**config.mk**
```make
export PLATFORM = asap7
export DESIGN_NAME = decrypt_sequencer
export DESIGN_NICKNAME = d
export VERILOG_FILES = /design/src/rtl/decrypt_sequencer.sv
export SDC_FILE = /design/constraint.sdc
export NUM_CORES = 1
export LEC_CHECK = 0
export BUFFER_PORTS_ARGS = -buffer_cell BUFx4_ASAP7_75t_R
export CAP_MARGIN = 30
export CELL_PAD_IN_SITES_DETAIL_PLACEMENT = 0
export CELL_PAD_IN_SITES_GLOBAL_PLACEMENT = 1
export CORE_UTILIZATION = 40
export CORNER = TC
export CTS_CLUSTER_SIZE = 16
export DETAILED_ROUTE_END_ITERATION = 16
export PLACE_DENSITY = 0.74
export SLEW_MARGIN = 20
export SYNTH_ARGS = -nofsm -noshare
export SYNTH_HDL_FRONTEND = slang
export SYNTH_SLANG_ARGS = --single-unit
```
**constraint.sdc**
```tcl
# times in ps, capacitances in fF
create_clock -name clk -period 2350 [get_ports clk]
set_clock_uncertainty 5 [all_clocks]
set_input_delay 587.5 -clock clk [delete_from_list [all_inputs] [get_ports clk]]
set_output_delay 587.5 -clock clk [all_outputs]
set_load 1 [all_outputs]
```
**src/rtl/decrypt_sequencer.sv**
```systemverilog
// Vector LWE decrypt sequencer: holds the secret key and accumulates top + sum(key[i]*bot[i])
// over a beat stream, then presents the low plaintext bits on a valid/ready output.
module decrypt_sequencer #(
  parameter int PLAINTEXT_WIDTH  = 6,
  parameter int CIPHERTEXT_WIDTH = 10,
  parameter int DIMENSION        = 4,
  parameter int IDX_WIDTH        = 2
) (
  input  logic                               clk,
  input  logic                               rst_n,
  input  logic                               key_we,
  input  logic        [IDX_WIDTH-1:0]        key_addr,
  input  logic        [CIPHERTEXT_WIDTH-1:0] key_data,
  input  logic                               ct_valid,
  output logic                               ct_ready,
  input  logic signed [CIPHERTEXT_WIDTH-1:0] ct_top,
  input  logic signed [CIPHERTEXT_WIDTH-1:0] ct_bot,
  input  logic                               ct_last,
  output logic                               out_valid,
  input  logic                               out_ready,
  output logic        [PLAINTEXT_WIDTH-1:0]  result,
  output logic                               err,
  output logic                               busy
);

  localparam logic [IDX_WIDTH:0]   DIM_EXT  = (IDX_WIDTH + 1)'(DIMENSION);
  localparam logic [IDX_WIDTH-1:0] LAST_IDX = IDX_WIDTH'(DIMENSION - 1);
  localparam logic [IDX_WIDTH-1:0] IDX_ONE  = IDX_WIDTH'(1);

  typedef enum logic [1:0] {
    S_IDLE   = 2'd0,
    S_ACCUM  = 2'd1,
    S_DRAIN  = 2'd2,
    S_OUTPUT = 2'd3
  } state_e;

  state_e                       state_q;
  logic [CIPHERTEXT_WIDTH-1:0]  key_q [DIMENSION];
  logic [CIPHERTEXT_WIDTH-1:0]  acc_q;
  logic [IDX_WIDTH-1:0]         idx_q;
  logic                         err_q;
  logic [PLAINTEXT_WIDTH-1:0]   result_q;

  logic [CIPHERTEXT_WIDTH-1:0]  key_sel;
  logic [CIPHERTEXT_WIDTH-1:0]  base;
  logic [CIPHERTEXT_WIDTH-1:0]  prod;
  logic [CIPHERTEXT_WIDTH-1:0]  acc_d;
  logic                         beat;
  logic                         key_ok;
  logic                         key_bad;

  assign ct_ready  = (state_q != S_OUTPUT);
  assign out_valid = (state_q == S_OUTPUT);
  assign busy      = (state_q != S_IDLE);
  assign result    = result_q;
  assign err       = err_q;

  assign beat    = ct_valid && ct_ready;
  assign key_ok  = key_we && (state_q == S_IDLE) && ({1'b0, key_addr} < DIM_EXT);
  assign key_bad = key_we && !key_ok;

  // Beat 0 (in IDLE) always multiplies by key[0]; later beats use key[idx].
  always_comb begin
    key_sel = key_q[0];
    for (int i = 1; i < DIMENSION; i++) begin
      key_sel = ((state_q == S_ACCUM) && (idx_q == IDX_WIDTH'(i))) ? key_q[i] : key_sel;
    end
  end

  // Truncating mod-2^CW arithmetic makes signed and unsigned products identical.
  assign base  = (state_q == S_IDLE) ? $unsigned(ct_top) : acc_q;
  assign prod  = key_sel * $unsigned(ct_bot);
  assign acc_d = base + prod;

  // Sequencer FSM with key storage, accumulator and registered result/err.
  always_ff @(posedge clk) begin
    if (rst_n) begin
      state_q  <= S_IDLE;
      acc_q    <= '0;
      idx_q    <= '0;
      err_q    <= 1'b0;
      result_q <= '0;
      for (int i = 0; i < DIMENSION; i++) begin
        key_q[i] <= '0;
      end
    end else begin
      err_q <= key_bad;
      for (int i = 0; i < DIMENSION; i++) begin
        if (key_ok && (key_addr == IDX_WIDTH'(i))) begin
          key_q[i] <= key_data;
        end
      end
      case (state_q)
        S_IDLE: begin
          if (beat) begin
            acc_q <= acc_d;
            idx_q <= IDX_ONE;
            if (DIMENSION == 1) begin
              if (ct_last) begin
                state_q  <= S_OUTPUT;
                result_q <= acc_d[PLAINTEXT_WIDTH-1:0];
              end else begin
                err_q   <= 1'b1;
                state_q <= S_DRAIN;
              end
            end else if (ct_last) begin
              err_q <= 1'b1;
            end else begin
              state_q <= S_ACCUM;
            end
          end
        end
        S_ACCUM: begin
          if (beat) begin
            acc_q <= acc_d;
            if (idx_q == LAST_IDX) begin
              if (ct_last) begin
                state_q  <= S_OUTPUT;
                result_q <= acc_d[PLAINTEXT_WIDTH-1:0];
              end else begin
                err_q   <= 1'b1;
                state_q <= S_DRAIN;
              end
            end else if (ct_last) begin
              err_q   <= 1'b1;
              acc_q   <= '0;
              idx_q   <= '0;
              state_q <= S_IDLE;
            end else begin
              idx_q <= idx_q + IDX_ONE;
            end
          end
        end
        S_DRAIN: begin
          if (beat && ct_last) begin
            state_q <= S_IDLE;
          end
        end
        S_OUTPUT: begin
          if (out_ready) begin
            state_q <= S_IDLE;
          end
        end
        default: begin
          state_q <= S_IDLE;
        end
      endcase
    end
  end

endmodule

```
# Word level (Yosys, flattened, before mapping)
# Memory sizes are Yosys's and may differ from the RTL's.
# Cells that the tools add are included.
dict set report word_totals {
  reg_bits 21
  latch_bits 0
  mem_bits_rw 40
  romBits 0
  input_bits 38
  output_inout_bits 10
  wordCells 97
  memories 1
}
# memory words width rd rd_ports_with_merged_regs wr line_no
set memory_table {}
lappend memory_table {key_q 4 10 4 0 4 38} ;# logic [CIPHERTEXT_WIDTH-1:0] key_q [DIMENSION];
dict set report op_classes {
  add_sub_neg 2
  multipliers 1
  div 0
  order_cmp 0
  n_eq_ne 17
  shifts 0
  muxes 47
  bitwise_logic 4
  n_reduce_logical 20
}
# operator count
set op_table {}
lappend op_table {{$mux W10} 12}
lappend op_table {{$mux W2} 11}
lappend op_table {{$mux W1} 20}
lappend op_table {{$pmux W10 S2} 1}
lappend op_table {{$eq A2 B2 Y1 const B} 6}
lappend op_table {{$ne A2 B2 Y1 const B} 6}
lappend op_table {{$logic_and A1 B1 Y1} 11}
lappend op_table {{$add A10 B10 Y10} 1}
lappend op_table {{$mul A10 B10 Y10} 1}
lappend op_table {{$pmux W2 S4} 1}
lappend op_table {{$reduce_and A4 Y1} 2}
lappend op_table {{$eq A2 B1 Y1 const B} 3}
lappend op_table {{$reduce_and A6 Y1} 1}
lappend op_table {{$logic_not A2 Y1} 2}
lappend op_table {{$or A1 B1 Y1} 4}
lappend op_table {{$pmux W2 S2} 1}
lappend op_table {{$reduce_bool A2 Y1} 2}
lappend op_table {{$ne A3 B2 Y1 const B} 1}
lappend op_table {{$reduce_and A3 Y1} 1}
lappend op_table {{$add A2 B1 Y2 const B} 1}
lappend op_table {{$ne A2 B1 Y1 const B} 1}
lappend op_table {{$pmux W1 S2} 1}
lappend op_table {{$logic_not A1 Y1} 1}

# Depth between registers and ports, before layout
dict set report logic_depth {
  ltp_word 11
  depth_mapped 25
  mapped_depth_nobuf 23
}

# Worst setup path before layout
# Ideal clock, no wire load.
dict set report synth_path {
  kind {input port to flip-flop}
  start {input ct_bot[2]}
  end {register result_q[5] (netlist: result[5])}
  setup_ps 20.3
  t_arrival_ps 1215.6
  t_required_ps 2324.7
  slack_ps 1109.1
  cell_stages 20
  path_buffers 1
  path_cell_list {BUFx2 -> AND2x2 -> FAx1 -> INVx1 -> AND3x1 -> INVx1 -> FAx1 -> XNOR2x2 -> XNOR2x2 -> FAx1 -> INVx1 -> FAx1 -> XNOR2x2 -> XNOR2x2 -> XNOR2x1 -> XNOR2x2 -> AO21x2 -> NAND3x1 -> AND5x1 -> AO221x2}
}
dict set report synth_between {
  elab_chain_len 2
}
# item line_no
set synth_rtl {}
lappend synth_rtl {{from (decl)} 17} ;# input logic signed [CIPHERTEXT_WIDTH-1:0] ct_bot,
lappend synth_rtl {{$mul A10 B10 Y10} 72} ;# assign prod = key_sel * $unsigned(ct_bot);
lappend synth_rtl {{$add A10 B10 Y10} 73} ;# assign acc_d = base + prod;
lappend synth_rtl {{to (signal assigned)} 101} ;# result_q <= acc_d[PLAINTEXT_WIDTH-1:0];
lappend synth_rtl {{to (signal assigned)} 119} ;# result_q <= acc_d[PLAINTEXT_WIDTH-1:0];
lappend synth_rtl {{to (decl)} 42} ;# logic [PLAINTEXT_WIDTH-1:0] result_q;
# Every way passes these cells.
# A chain may end at the register's enable or synchronous reset.

# Final worst setup path
# Ends and elaborated chain as after synthesis.

==> results_dict.tcl <==
set metrics [dict create \
    status "finished clean" \
    cts_buffers 5 \
    areaGrowthSynthToFinish_pct 10.7 \
    slowest_stage "FAx1" \
    yosysSeqAreaShare_pct 27.4 \
    multiInputGateArea_um2 27.6 \
    postCtsSetupRepairBufs 0 \
    finish.utilization_pct 45.4 \
    syn_inst 348 \
    critical_path_buf_inv_count 4 \
    die_w_um 12.4 \
    grt_usage_pct 6.89 \
    syn-mean-instance-area_um2 0.125 \
    grt.busiest_layer "M2" \
    setup_violations 0 \
    routed_wirelength_um 839 \
    ir_drop_mv 0.462 \
    yosys_warnings 1 \
    synth.distinct_cells 44 \
    h-tree-depth 2 \
    vias 2985 \
    cts_buffer_depth 2 \
    finalHoldViolations 0 \
    critPathRequiredTime_ps 2386 \
    die_area_um2 155 \
    crit_chain "BUFx4 > AND2x2 > FAx1 > INVx1 > AND3x1 > INVx1 > FAx1 > XNOR2x2 > XNOR2x2 > FAx1 > INVx1 > FAx1 > XNOR2x2 > XNOR2x2 > XNOR2x1 > XNOR2x2 > AO21x2 > NAND3x1 > AND5x1 > AO221x2" \
    layout_commonest_cell "INVx1" \
    nFillCells 584 \
    synthArstFlopShare_pct 0 \
    fin_tns_setup_ps 0 \
    grt_max_degree 30 \
    relSlewSlack_pct 54.3 \
    cts_resized 0 \
    maxCapViolCount 0 \
    critical_path.top_delay_family "XOR/XNOR gates" \
    use_m2_pct 15.9 \
    avgViaCountPerCell 6.68 \
    rsz0062_at_grt "no" \
    place_area_um2 47.5 \
    drc 0 \
    slowest_delay_ps 77 \
    io_buffer_count 35 \
    fp.coreArea_um2 106 \
    finalNonFillerCells 447 \
    final.period_utilization_pct 52.0 \
    grt_pass1_vias 2908 \
    fmax_ghz 0.819 \
    cp_max_fo 7 \
    power.total_mw 0.0589 \
    std_cell_rows 38 \
    power_density_nw_per_um2 1220 \
    path_class "primary input to register" \
    grt_pass1_wl_um 1360 \
    cts_sinks 41 \
    drive_gt1_share_pct 41.0 \
    startpoint_type "primary input" \
    syn-cell-area_um2 43.6 \
    slew_viol_final 0 \
    ctsHoldBuffers 0 \
    drt_iter0_drc 47 \
    max_slew.worst_pin.slew_ps 146 \
    cts_tree "done" \
    grt-ovfl-total 0 \
    synth_nets 393 \
    dr.pass1.iters 4 \
    critPathCaptureType "register" \
    antenna_cells 0 \
    clk_latency_ps 55 \
    period_needed_ps 1221 \
    synthFlopType "DFFHQNx1" \
    min_path_type "register to register" \
    final_cell_mix "INVx1 (43), DFFHQNx1 (41), BUFx4 (35)" \
    cp_common_cell "XNOR2x2" \
    clk_root_buffer_cell "BUFx2" \
    p_leak_nw 43.7 \
    synth-seq-cells 41 \
    m4_usage_pct 1.63 \
    seqCellArea_um2 12.0 \
    worstPathArrival_ps 1257 \
    ant_nets 0 \
    final_area_um2 48.3 \
    routedWlPerCell_um 1.88 \
    gp_congestion 0.509 \
    grtUsagem3_pct 14.5 \
    die_y_um 12.4 \
    start_util_pct 41.0 \
    final_nets 415 \
    dp_hpwl_um 645 \
    dp_cells 439 \
    ios 48 \
    clk_pin_slew_ps 39 \
]
[worst reg2reg max path, stage delays in order, from the launching register on]
cell      delay (ps)
DFFHQNx1         118
INVx3             32
OR3x1             51
AO21x1            28
AO32x1            53
AND2x2            43
FAx1              54
INVx1             18
AND3x1            26
INVx1             12
FAx1              77
XNOR2x2           42
XNOR2x2           37
FAx1              38
INVx1             19
FAx1              27
XNOR2x2           43
XNOR2x2           31
XNOR2x1           23
XNOR2x2           39
AO21x2            29
NAND3x1           25
AND5x1            46
AO221x2           24
[sequential cells by signal, indices dropped and copies added (netlist names)]
register and count:
key_q 24, acc_q 6, result 6, idx_q 2, state_q 2, err 1
[cell families (layout without fill, tap and decap cells)]
kind of cell | Yosys count | in the layout | synth area share, %
AOI/OAI and AO/OA | 109 | 109 | 29.6
and+or+nand+nor | 103 | 103 | 22.5
DFF | 41 | 41 | 27.4
xor gates and xnor gates | 20 | 20 | 7.42
adders and majority gates | 9 | 9 | 3.88
buffers and inverters | 66 | 89 | 9.29
[worst paths after layout]
kind / cells past startpoint / startpoint / slack, ps / end
setup / recovery: 20 / ct_bot[2] / 1129 / result[5]
hold / removal: 2 / key_q[1][2] / 60 / key_q[1][2]
setup reg to reg: 23 / state_q[1] / 1397 / result[5]
hold reg to reg: 2 / key_q[1][2] / 60 / key_q[1][2]
[layout make-up]
class,instances,area share [%]
repair buffers,35,7.39
multi-input cells,241,57.2
inverters,46,4.35
flip-flops and latches,41,24.7
clock buffers,8,1.75
well taps,76,4.59
[synthesized netlist by cell type, drive strengths merged, types with 5 or more instances]
library cell | number | area [um2]
NOR2 | 10 | 0.933
AND3 | 8 | 0.700
OA21 | 24 | 2.45
XOR2 | 5 | 0.802
AOI22 | 6 | 0.875
INV | 46 | 2.10
BUF | 20 | 1.95
AND4 | 7 | 0.714
OAI22 | 5 | 0.729
DFFHQN | 41 | 12.0
AO21 | 21 | 1.87
OR3 | 16 | 1.40
OAI21 | 22 | 2.57
NAND2 | 22 | 2.10
AND2 | 27 | 2.42
FA | 7 | 1.43
OA211 | 14 | 1.63
XNOR2 | 15 | 2.43
[power by group]
| group | internal (mW) | switching (mW) |
|---|---|---|
| sequential | 0.0225 | 0.00139 |
| combinational | 0.0112 | 0.0108 |
| clock | 0.00614 | 0.00681 |
| total | 0.0399 | 0.0190 |
[stage by stage]
stage,hold slack [ps],setup slack [ps]
floorplan,59.5,1109
global placement,61.4,1073
detailed placement,61.8,1067
CTS,59.6,1126
global route,61.6,1100
finish,59.5,1129
[metal layers]
metal	routed length [um]	part of all wire [%]
M7	0	0
M6	0	0
M5	18	2.1
M2	343	41
M3	421	50
M4	55	6.6
Note: power is estimated with default switching activity, not from simulation.
